`config.mk`:
```
export PLATFORM = asap7
export DESIGN_NAME = sram_bus_responder
export DESIGN_NICKNAME = d
export VERILOG_FILES = /design/src/rtl/sram_bus_responder.sv
export SDC_FILE = /design/constraint.sdc
export NUM_CORES = 1
export LEC_CHECK = 0
export BUFFER_PORTS_ARGS = -buffer_cell BUFx2_ASAP7_75t_R
export CAP_MARGIN = 20
export CORE_ASPECT_RATIO = 1.25
export CORE_MARGIN = 1.2
export CORE_UTILIZATION = 45
export CORNER = BC
export DETAILED_ROUTE_END_ITERATION = 12
export GPL_ROUTABILITY_DRIVEN = 0
export GPL_TIMING_DRIVEN = 0
export PLACE_DENSITY = 0.76
export SKIP_LAST_GASP = 1
export SLEW_MARGIN = 25
export SYNTH_ARGS = -nofsm -noshare
export SYNTH_HDL_FRONTEND = slang
export SYNTH_SLANG_ARGS = --single-unit
export TNS_END_PERCENT = 10
```
`constraint.sdc`:
```
# times in ps, capacitances in fF
create_clock -name sys_clk -period 240 [get_ports sys_clk]
set_input_delay 36 -clock sys_clk [delete_from_list [all_inputs] [get_ports sys_clk]]
set_output_delay 36 -clock sys_clk [all_outputs]
set_load 2 [all_outputs]
```
`src/rtl/sram_bus_responder.sv`:
```
// CPU bus responder for asynchronous 8-bit SRAM: wait-stated read/write strobes,
// bus_ready throttling, a queued read behind a busy access and a sticky overrun flag.
module sram_bus_responder #(
    parameter int WAIT_CYCLES = 6,
    parameter int ADDR_W      = 16
) (
    input  logic              sys_clk,
    input  logic              reset_n,
    input  logic              cs,
    input  logic [ADDR_W-1:0] bus_addr,
    input  logic              bus_rd_req,
    input  logic              bus_wr_en,
    input  logic [7:0]        bus_wr_data,
    output logic [7:0]        bus_rd_data,
    output logic              bus_ready,
    output logic              overrun,
    output logic [ADDR_W-1:0] sram_addr,
    output logic [7:0]        sram_dq_out,
    output logic              sram_dq_oe,
    input  logic [7:0]        sram_dq_in,
    output logic              sram_ce_n,
    output logic              sram_oe_n,
    output logic              sram_we_n,
    output logic [1:0]        dbg_state
);

    typedef enum logic [1:0] {IDLE, READ, WRITE, WREC} state_t;

    localparam logic [3:0] CNT_INIT = 4'(WAIT_CYCLES - 1);

    state_t            state_q, state_d;
    logic [3:0]        cnt_q, cnt_d;
    logic              rd_req_prev_q, rd_req_prev_d;
    logic              pending_q, pending_d;
    logic [ADDR_W-1:0] pend_addr_q, pend_addr_d;
    logic [ADDR_W-1:0] addr_q, addr_d;
    logic [7:0]        dq_out_q, dq_out_d;
    logic [7:0]        rd_data_q, rd_data_d;
    logic              ready_q, ready_d;
    logic              overrun_q, overrun_d;
    logic              ce_n_q, ce_n_d;
    logic              oe_n_q, oe_n_d;
    logic              we_n_q, we_n_d;
    logic              dq_oe_q, dq_oe_d;

    logic              rd_acc, wr_acc, pend_now, start_rd;
    logic [ADDR_W-1:0] pend_addr_now, rd_addr;

    assign rd_acc        = cs & bus_rd_req & ~rd_req_prev_q;
    assign wr_acc        = cs & bus_wr_en;
    assign pend_now      = pending_q | rd_acc;
    assign pend_addr_now = rd_acc ? bus_addr : pend_addr_q;

    always_comb begin
        state_d       = state_q;
        cnt_d         = cnt_q;
        rd_req_prev_d = bus_rd_req;
        pending_d     = pending_q;
        pend_addr_d   = pend_addr_q;
        addr_d        = addr_q;
        dq_out_d      = dq_out_q;
        rd_data_d     = rd_data_q;
        ready_d       = ready_q;
        overrun_d     = overrun_q;
        ce_n_d        = ce_n_q;
        oe_n_d        = oe_n_q;
        we_n_d        = we_n_q;
        dq_oe_d       = dq_oe_q;
        start_rd      = 1'b0;
        rd_addr       = pend_addr_now;

        if (state_q != IDLE) begin
            if (wr_acc) overrun_d = 1'b1;
            if (rd_acc) begin
                pending_d   = 1'b1;
                pend_addr_d = bus_addr;
            end
        end

        case (state_q)
            IDLE: begin
                if (wr_acc) begin
                    // A read on the same edge is queued behind the write.
                    addr_d      = bus_addr;
                    dq_out_d    = bus_wr_data;
                    ce_n_d      = 1'b0;
                    we_n_d      = 1'b0;
                    dq_oe_d     = 1'b1;
                    ready_d     = 1'b0;
                    cnt_d       = CNT_INIT;
                    state_d     = WRITE;
                    pending_d   = rd_acc;
                    pend_addr_d = bus_addr;
                end else if (pend_now) begin
                    start_rd = 1'b1;
                end
            end
            READ: begin
                if (cnt_q != 4'd0) begin
                    cnt_d = cnt_q - 4'd1;
                end else begin
                    rd_data_d = sram_dq_in;
                    if (pend_now) begin
                        start_rd = 1'b1;
                    end else begin
                        ce_n_d  = 1'b1;
                        oe_n_d  = 1'b1;
                        ready_d = 1'b1;
                        state_d = IDLE;
                    end
                end
            end
            WRITE: begin
                if (cnt_q != 4'd0) begin
                    cnt_d = cnt_q - 4'd1;
                end else begin
                    we_n_d  = 1'b1;
                    state_d = WREC;
                end
            end
            WREC: begin
                ce_n_d  = 1'b1;
                dq_oe_d = 1'b0;
                if (pend_now) begin
                    start_rd = 1'b1;
                end else begin
                    ready_d = 1'b1;
                    state_d = IDLE;
                end
            end
            default: state_d = IDLE;
        endcase

        if (start_rd) begin
            addr_d    = rd_addr;
            ce_n_d    = 1'b0;
            oe_n_d    = 1'b0;
            ready_d   = 1'b0;
            cnt_d     = CNT_INIT;
            pending_d = 1'b0;
            state_d   = READ;
        end
    end

    always_ff @(posedge sys_clk) begin
        if (!reset_n) begin
            state_q       <= IDLE;
            cnt_q         <= 4'd0;
            rd_req_prev_q <= 1'b0;
            pending_q     <= 1'b0;
            pend_addr_q   <= '0;
            addr_q        <= '0;
            dq_out_q      <= 8'h00;
            ready_q       <= 1'b1;
            overrun_q     <= 1'b0;
            ce_n_q        <= 1'b1;
            oe_n_q        <= 1'b1;
            we_n_q        <= 1'b1;
            dq_oe_q       <= 1'b0;
            // An abandoned access leaves the last read data visible.
            if (state_q == IDLE) rd_data_q <= 8'h00;
        end else begin
            state_q       <= state_d;
            cnt_q         <= cnt_d;
            rd_req_prev_q <= rd_req_prev_d;
            pending_q     <= pending_d;
            pend_addr_q   <= pend_addr_d;
            addr_q        <= addr_d;
            dq_out_q      <= dq_out_d;
            rd_data_q     <= rd_data_d;
            ready_q       <= ready_d;
            overrun_q     <= overrun_d;
            ce_n_q        <= ce_n_d;
            oe_n_q        <= oe_n_d;
            we_n_q        <= we_n_d;
            dq_oe_q       <= dq_oe_d;
        end
    end

    assign bus_rd_data = rd_data_q;
    assign bus_ready   = ready_q;
    assign overrun     = overrun_q;
    assign sram_addr   = addr_q;
    assign sram_dq_out = dq_out_q;
    assign sram_dq_oe  = dq_oe_q;
    assign sram_ce_n   = ce_n_q;
    assign sram_oe_n   = oe_n_q;
    assign sram_we_n   = we_n_q;
    assign dbg_state   = state_q;

endmodule

```
==> metrics.md, run 1 <==
| Metric | Value |
|---|---|
| Initial DRC Count | 124 |
| Number of global-route vias before repair | 3095 |
| Status | complete, no violations |
| Total grt overflow | 0 |
| M4 wire len | ~80 µm |
| Most frequent cells in the layout | BUFx2, DFFHQNx1, INVx1, AO21x1 |
| Crit path DAT | approximately 250 ps |
| Final TNS setup | 0 ps |
| Unrepaired setup endpoints after global routing | no |
| Mean post-synth cell area | approximately 0.13 µm² |
| Hold_buf cts | 0 |
| Vias post-DR | about 3200 |
| DP Wirelength | roughly 660 µm |
| Core footprint | slightly above 90 µm² |
| I/O Buffers | 76 |
| Mapped Nets | between 300 and 400 |
| Post-CTS Resized | 0 |
| Post-synthesis adder-cell area fraction | 0 |
| Kind of critical path | flip-flop to flip-flop |
| DRT M2 WL | 345 µm |
| Reg2reg setup slack | roughly 38 ps |
| Cell Pwr Density | between 20000 and 25000 nW/µm² |
| Complex-gate fraction of the synthesized area | 0.268 |
| DR vias/cell | between 6 and 7 |
| Vert. Die Dim | about 13 µm |
| Clock slew at reported path FFs | around 23 ps |
| Setup crit start kind | flip-flop |
| M3 WL post-DR | about 420 µm |
| Worst skew pair latency | between 40 and 50 ps |
| Min cycle time layout | roughly 200 ps |
| CP Launch Point | cnt_q[0] |
| Nets@finish | approximately 460 |
| Distinct cells, synth | 32 |
| Worst Setup EP | sram_addr[15] |
| Final-report hold violation count | 0 |
| Num CTS Buffers | 9 |
| Max clock buf depth | 2 |
| Static Leak | 0.0333 µW |
| Post-Syn Area | between 40 and 50 µm² |
| Fraction of registers with async set or reset after synthesis | 0 |
| # H-tree levels | 3 |
| Critical Path RT | around 290 ps |
| Setup Buffers After CTS | 0 |
| Reg2Reg Depth | 7 |
| Sequential area share after synthesis | 0.419 |
| Xor-xnor portion of the synthesized cell area | 0.00755 |
| TritonCTS Sinks | 61 |
| Commonest non-fill, non-tap cell in the layout | BUFx2 |
| Largest net degree at the start of global routing | 11 |
| Hold crit path type | primary input to flip-flop |
| Post-layout util | 0.574 |
| YS warnings | 1 |
| CTS tree | done |
| Die width | between 10 and 15 µm |
| Avg WL per Cell | ~1.8 µm |
| Worst R2R Start | cnt_q[0] |
| Hold slack | 3.51 ps |
| Worst R2R End | sram_addr[15] |
| Power Total | ~1100 µW |
| FMAX | slightly below 5000 MHz |
| First-pass GRT wire length | around 1500 µm |
| Number of top-level pins | 77 |
| Simple logic cell fraction of the synthesized area | 0.212 |
| Final Cycle Share | 0.843 |
| ANT nets after route | 0 |
| Drt total wl | between 800 and 900 µm |
| Ant diodes | 0 |
| # rows | 39 |
| Final Slew Violations | 0 |
| Fraction of layout cells with a size suffix above 1 | 0.488 |
| Max Cap Viol | 0 |
| CP Max Fanout | 10 |
| Slew @ Worst Pin | between 40 and 50 ps |
| Worst vdd ir | approximately 5.5 mV |
| CP endpoint kind | flip-flop |
| Final setup viols | 0 |
| All-Layer GR Usage | 0.0760 |
| Number of remaining DRC errors | 0 |
| Root Buffer | BUFx2 |
| Post-synthesis register bit count | 61 |
| Fill cells | 504 |
| Main combinational cell family by area after synthesis | compound AO/OA/AOI/OAI gates |
| Die area | around 150 µm² |
| DR pass1 iterations | 4 |
| Initial Util | 0.467 |
| Clk_skew | approximately 3.2 ps |
| Prevailing post-synth register cell | DFFHQNx1 |
| Rel. slew slack | 0.860 |
| Syn Inst Count | between 300 and 400 |
| Area grow syn2layout | 22.9% |
## power by group
group          leakage (µW)  switching [µW]  internal (µW)  total [µW]
logic                0.0221             162            177         339
clock network       0.00139             140            165         305
registers           0.00987            24.4            448         473
## critical path, cell delays in order, from the launching register on
cell and delay, ps:
DFFHQNx1 52, AND4x1 21, BUFx6f 16, OR3x2 27, AND3x4 25, BUFx6f 17, AO32x1 24, AO21x2 18
## flip-flops by register name, indices dropped and copies added, names as in the netlist, 2 cells and up
register	flops
bus_rd_data	8
cnt_q	4
dbg_state	2
pend_addr_q	16
sram_addr	16
sram_dq_out	8
## kinds of logic (layout without fill, tap and decap cells)
family	count (synthesis)	after routing
flip-flops	61	61
buffers and inverters	66	160
AO/OA/AOI/OAI	103	103
XOR/XNOR	2	2
AND/OR/NAND/NOR	98	98
## metal layers
metal | vias to the layer above | share of wire | global-route usage
M1 | 1297 | - | -
M2 | 1660 | 0.39 | 0.160
M3 | 181 | 0.47 | 0.152
M4 | 44 | 0.091 | 0.0284
M5 | 0 | 0.044 | 0.0296
M6 | 0 | 0 | 0
M7 | - | 0 | 0
## synthesized netlist by cell type (2+ instances only)
cell type,n,share of area
AO221x1,2,0.0069
OR3x2,2,0.0048
AO22x1,9,0.028
NAND2x1,23,0.047
OR2x2,14,0.029
AO21x2,8,0.019
BUFx4f,2,0.0055
AOI211x1,2,0.0082
AND4x2,2,0.0055
DFFHQNx1,61,0.42
OAI21x1,11,0.030
INVx1,40,0.041
XNOR2x2,2,0.0075
AO32x1,13,0.036
AO21x1,24,0.049
OR4x1,2,0.0048
OA211x2,21,0.058
OA21x2,12,0.029
AND2x2,23,0.047
NOR2x1,19,0.039
BUFx2,15,0.026
AND3x1,7,0.014
BUFx6f,4,0.014
INVx2,3,0.0041
BUFx3,2,0.0041
## worst min-delay path by stage
stage / start / slack (ps) / depth (start not counted) / endpoint
after floorplan: bus_rd_req / 38 / 1 / rd_req_prev_q
after global placement: cnt_q[3] / 42 / 2 / cnt_q[3]
after detailed placement: cnt_q[3] / 42 / 2 / cnt_q[3]
after CTS: sram_dq_in[0] / 2 / 2 / bus_rd_data[0]
after global routing: sram_dq_in[6] / 0.06 / 2 / bus_rd_data[6]
final: sram_dq_in[5] / 4 / 2 / bus_rd_data[5]
## cell type report
class / count / area [µm²] / area share
multi-input combinational: 203 / 20.7 / 0.396
sequential: 61 / 17.8 / 0.341
timing repair buffer: 78 / 5.69 / 0.109
tap: 78 / 2.27 / 0.0436
buffer: 23 / 2.08 / 0.0399
inverter: 43 / 1.92 / 0.0369
clock buffer: 15 / 1.71 / 0.0327
clock inverter: 1 / 0.0729 / 0.00140
## per-stage QoR
step                      instance area, µm²  std cells  setup WS, ps
after floorplan                         42.5        330          46.3
after detailed placement                50.3        484          35.9
after global placement                  50.3        484          36.3
after global routing                    52.2        502          30.8
after CTS                               52.1        500          39.0
final                                   52.2        502          37.6
(Power assumes the default switching activity.)
==> inputs of run 2 (changes only) <==
PLACE_DENSITY = 0.78   (was 0.76)
clock period = 170 ps   (was 240 ps; I/O delays follow)
==> metrics.md, run 2 (synthesis results as in run 1) <==
| Metric | Value |
|---|---|
| Worst skew pair latency | between 40 and 50 ps |
| DRT M2 WL | between 300 and 400 µm |
| Clk_skew | around 4.1 ps |
| First-pass GRT wire length | about 1500 µm |
| Worst vdd ir | around 8 mV |
| Final Cycle Share | 1.07 |
| CP Max Fanout | 8 |
| Number of remaining DRC errors | 0 |
| Reg2Reg Depth | 6 |
| Number of top-level pins | 77 |
| DR vias/cell | between 6 and 7 |
| Setup crit start kind | flip-flop |
| Post-route setup slack | -12.7 ps |
| M3 WL post-DR | ~470 µm |
| Die width | ~11 µm |
| Worst R2R End | sram_addr[3] |
| Die area | 147 µm² |
| TritonCTS Sinks | just over 60 |
| Commonest non-fill, non-tap cell in the layout | BUFx2 |
| Fill cells | 518 |
| Failing checks | setup timing |
| Unrepaired setup endpoints after global routing | yes |
| Static Leak | ~0.037 µW |
| Nets@finish | 490 |
| Hold crit path type | primary input to flip-flop |
| Slew @ Worst Pin | between 40 and 50 ps |
| Core footprint | roughly 91 µm² |
| Num CTS Buffers | 9 |
| Drt total wl | about 930 µm |
| Area grow syn2layout | 32.1% |
| Final setup viols | between 40 and 50 |
| Largest net degree at the start of global routing | 11 |
| Most frequent cells in the layout | BUFx2, DFFHQNx1, INVx1, AO21x1, AND2x2 |
| Fraction of layout cells with a size suffix above 1 | 0.545 |
| All-Layer GR Usage | 0.0784 |
| Rel. slew slack | 0.873 |
| ANT nets after route | 0 |
| CP Launch Point | dbg_state[0] |
| Ant diodes | 0 |
| Max clock buf depth | 2 |
| Vias post-DR | between 3000 and 4000 |
| FMAX | about 5500 MHz |
| # H-tree levels | 3 |
| Worst Setup EP | sram_addr[3] |
| Min cycle time layout | 183 ps |
| Post-layout util | 0.617 |
| Final Non-Filler Cells | between 500 and 600 |
| Total grt overflow | 0 |
| Initial DRC Count | 77 |
| Placed cells | 484 |
| Avg WL per Cell | roughly 1.7 µm |
| Cell Pwr Density | approximately 30000 nW/µm² |
| Clock slew at reported path FFs | between 20 and 25 ps |
| DR pass1 iterations | 3 |
| CTS tree | done |
| Max Cap Viol | 0 |
| Initial Util | 0.467 |
| DP Wirelength | between 600 and 700 µm |
| Final-report hold violation count | 0 |
| Kind of critical path | flip-flop to flip-flop |
| Reg2reg setup slack | -13 ps |
| Worst R2R Start | dbg_state[0] |
| M4 wire len | approximately 72 µm |
| I/O Buffers | 76 |
| Critical Path RT | around 210 ps |
| Final Slew Violations | 0 |
| Root Buffer | BUFx2 |
| Vert. Die Dim | about 13 µm |
| # rows | 39 |
| CP endpoint kind | flip-flop |
| Crit path DAT | about 230 ps |
| Number of global-route vias before repair | around 3300 |
| Status | finished with violations |
## run 2: layer usage
layer / global-route usage / vias up / share of wire
M2: 0.156 / 1709 / 0.36
M5: 0.0393 / 0 / 0.064
M1: - / 1363 / -
M7: 0 / - / 0
M4: 0.0262 / 66 / 0.078
M3: 0.161 / 183 / 0.50
M6: 0 / 0 / 0
## run 2: how the worst min path moves through the flow
stage	from	endpoint	slack (ps)	cells after the start
after detailed placement	sram_dq_in[6]	bus_rd_data[6]	42	2
after global placement	sram_dq_in[7]	bus_rd_data[7]	42	2
after floorplan	bus_rd_req	rd_req_prev_q	28	1
final	bus_addr[13]	pend_addr_q[13]	4	4
after global routing	sram_dq_in[0]	bus_rd_data[0]	0.5	3
after CTS	bus_addr[13]	pend_addr_q[13]	3	4
## run 2: through the flow
stage | hold WS, ps | worst slack (ps) | instance area [µm²] | power (µW) | setup TNS, ps
finish | 4.34 | -12.7 | 56.1 | 1680 | -261
global route | 0.492 | -14.0 | 56.1 | 1730 | -389
CTS | 2.66 | -10.1 | 55.2 | 1670 | -271
detailed placement | 41.6 | -30.6 | 50.5 | 1170 | -843
global placement | 41.5 | -30.6 | 50.5 | 1170 | -812
floorplan | 27.7 | -22.4 | 42.7 | 1070 | -474
## run 2: where the power goes
part / internal, µW / leakage [µW] / switching [µW]
clock network: 258 / 0.00153 / 200
logic: 300 / 0.0257 / 258
registers: 634 / 0.00995 / 28.7
total: 1190 / 0.0372 / 487
## run 2: layout make-up
| type | count | area [µm²] | share of cell area |
|---|---|---|---|
| multi-input cells | 203 | 21.1 | 0.376 |
| flip-flops and latches | 61 | 17.8 | 0.317 |
| repair buffers | 115 | 8.79 | 0.157 |
| plain buffers | 20 | 2.33 | 0.0416 |
| well taps | 78 | 2.27 | 0.0405 |
| inverters | 43 | 1.97 | 0.0351 |
| clock buffers | 14 | 1.79 | 0.0319 |
| clock inverters | 1 | 0.0729 | 0.00130 |
## run 2: critical path: stages (launching register included)
cell and delay (ps):
DFFHQNx2 50, BUFx3 17, INVx3 9, OR3x2 26, AO221x2 30, OA211x2 30, OA21x2 17
## run 2: repair_timing
action	in CTS	in global routing
hold buffers	17	0
gates resized for setup	8	17
gates cloned	2	0
hold endpoints to repair	17	0
setup buffers	15	5
endpoints found under the setup margin	38	56
pin swaps	9	7
==> inputs of run 3 (changes only) <==
CORE_UTILIZATION = 49   (was 45)
PLACE_DENSITY = 0.83   (was 0.78)
==> metrics.md, run 3 (synthesis results as in run 1) <==
| Metric | Value |
|---|---|
| Drt total wl | a little over 900 µm |
| CTS tree | done |
| FMAX | 5550 MHz |
| Commonest non-fill, non-tap cell in the layout | BUFx2 |
| Worst R2R Start | dbg_state[0] |
| Worst skew pair latency | approximately 46 ps |
| Post-layout util | 0.656 |
| Slew @ Worst Pin | between 30 and 40 ps |
| I/O Buffers | 76 |
| Clk_skew | approximately 3.8 ps |
| Hold path cells | 4 |
| Root Buffer | BUFx2 |
| Reg2reg setup slack | -10 ps |
| Static Leak | 0.0367 µW |
| Most frequent cells in the layout | BUFx2, DFFHQNx1, INVx1, AO21x1, AND2x2 |
| Largest net degree at the start of global routing | 12 |
| Clock slew at reported path FFs | 24 ps |
| Worst R2R End | sram_addr[3] |
| Core footprint | between 80 and 90 µm² |
| Rel. slew slack | 0.878 |
| Post-route setup slack | -10.2 ps |
| Num CTS Buffers | 9 |
| Fill cells | 438 |
| Crit path max-delay family | compound AO/OA/AOI/OAI gates |
| Initial Util | 0.501 |
| Worst min-delay path startpoint | bus_addr[13] |
| DP Wirelength | between 600 and 700 µm |
| Die area | 137 µm² |
| Failing checks | setup timing |
| Status | finished with violations |
| Final TNS setup | -221 ps |
| Final-report hold violation count | 0 |
| CP max-delay cell | DFFHQNx2 |
| Hold crit path type | primary input to flip-flop |
| Final Slew Violations | 0 |
| Setup crit start kind | flip-flop |
| TritonCTS Sinks | 61 |
| Worst Hold Path EP | pend_addr_q[13] |
| DR pass1 iterations | 4 |
| Nets@finish | between 400 and 500 |
| Reg2Reg Depth | 5 |
| DR vias/cell | between 6 and 7 |
| Worst vdd ir | 10.6 mV |
| Vert. Die Dim | 12.8 µm |
| Kind of critical path | flip-flop to flip-flop |
| Post-layout instance area | 55.6 µm² |
| Max clock buf depth | 2 |
| # H-tree levels | 3 |
| Number of top-level pins | 77 |
| Area of the multi-input gates | roughly 21 µm² |
| Critical Path RT | 217 ps |
| Crit path DAT | between 200 and 250 ps |
| All-Layer GR Usage | 0.0838 |
| Crit path cell chain | AND4x2 > OR3x2 > AO221x2 > OA211x2 > OA21x2 |
| Max Cap Viol | 0 |
| Total grt overflow | 0 |
| Final Cycle Share | 1.06 |
| ANT nets after route | 0 |
| Unrepaired setup endpoints after global routing | yes |
| # rows | 38 |
| Number of global-route vias before repair | between 3000 and 4000 |
| CP endpoint kind | flip-flop |
| Ant diodes | 0 |
| Fraction of layout cells with a size suffix above 1 | 0.539 |
| Cell Pwr Density | 30800 nW/µm² |
| Reg area | ~18 µm² |
| Dpl cell area | about 50 µm² |
| WP buf/inv | 0 |
| Number of remaining DRC errors | 0 |
| Vias post-DR | about 3400 |
| Die width | around 11 µm |
| Area grow syn2layout | 30.9% |
| Min cycle time layout | ~180 ps |
| CP Max Fanout | 7 |
| CP peak stage delay | roughly 52 ps |
| Avg WL per Cell | 1.75 µm |
| Final setup viols | 54 |
| First-pass GRT wire length | roughly 1500 µm |
| Initial DRC Count | 80 |
run 3: area by class of cell:
cell class,count,share of cell area
Tap cell,76,0.0399
Clock buffer,13,0.0338
Buffer,20,0.0367
Multi-Input combinational cell,203,0.378
Timing Repair Buffer,110,0.152
Sequential cell,61,0.320
Inverter,43,0.0351
Clock inverter,3,0.00393
run 3: metal layers:
layer / wire [µm] / track usage / vias to the layer above
M2: 315 / 0.169 / 1735
M7: 0 / 0 / -
M6: 0 / 0 / 0
M4: 98 / 0.0339 / 63
M5: 45 / 0.0338 / 2
M3: 463 / 0.172 / 212
M1: - / - / 1354
run 3: worst reg2reg max path, stage by stage (launching register included):
cell	delay [ps]
DFFHQNx2	52
AND4x2	22
OR3x2	29
AO221x2	32
OA211x2	30
OA21x2	17
run 3: report_power, final:
part,internal [µW],total (µW),switching (µW)
combinational,292,546,254
clock,289,505,216
sequential,633,663,29.8
run 3: worst max-delay path by stage:
stage	start	end	slack, ps	depth (start not counted)
final	dbg_state[0]	sram_addr[3]	-10	5
after global routing	dbg_state[0]	sram_addr[2]	-13	5
after CTS	dbg_state[0]	sram_addr[2]	-10	6
after detailed placement	cnt_q[0]	cnt_q[3]	-32	7
after global placement	cnt_q[0]	cnt_q[3]	-31	7
after floorplan	cnt_q[0]	cnt_q[3]	-22	7
run 3: per-stage QoR:
| step | setup WS (ps) | std cells | power [µW] | hold slack [ps] |
|---|---|---|---|---|
| 2_1_floorplan | -22.4 | 330 | 1070 | 27.7 |
| 3_3_place_gp | -31.2 | 482 | 1170 | 41.6 |
| 3_5_place_dp | -31.7 | 482 | 1170 | 41.8 |
| 4_1_cts | -10.2 | 526 | 1700 | 2.12 |
| 5_1_grt | -13.3 | 529 | 1760 | 0.233 |
| 6_report | -10.2 | 529 | 1710 | 3.35 |
run 3: what timing repair did:
action / CTS / global route
hold endpoints to repair: 17 / 0
gates cloned: 1 / 2
hold buffers: 17 / 0
resized for setup: 6 / 17
setup buffers: 11 / 3
setup endpoints to repair: 38 / 56
pin swaps: 7 / 6
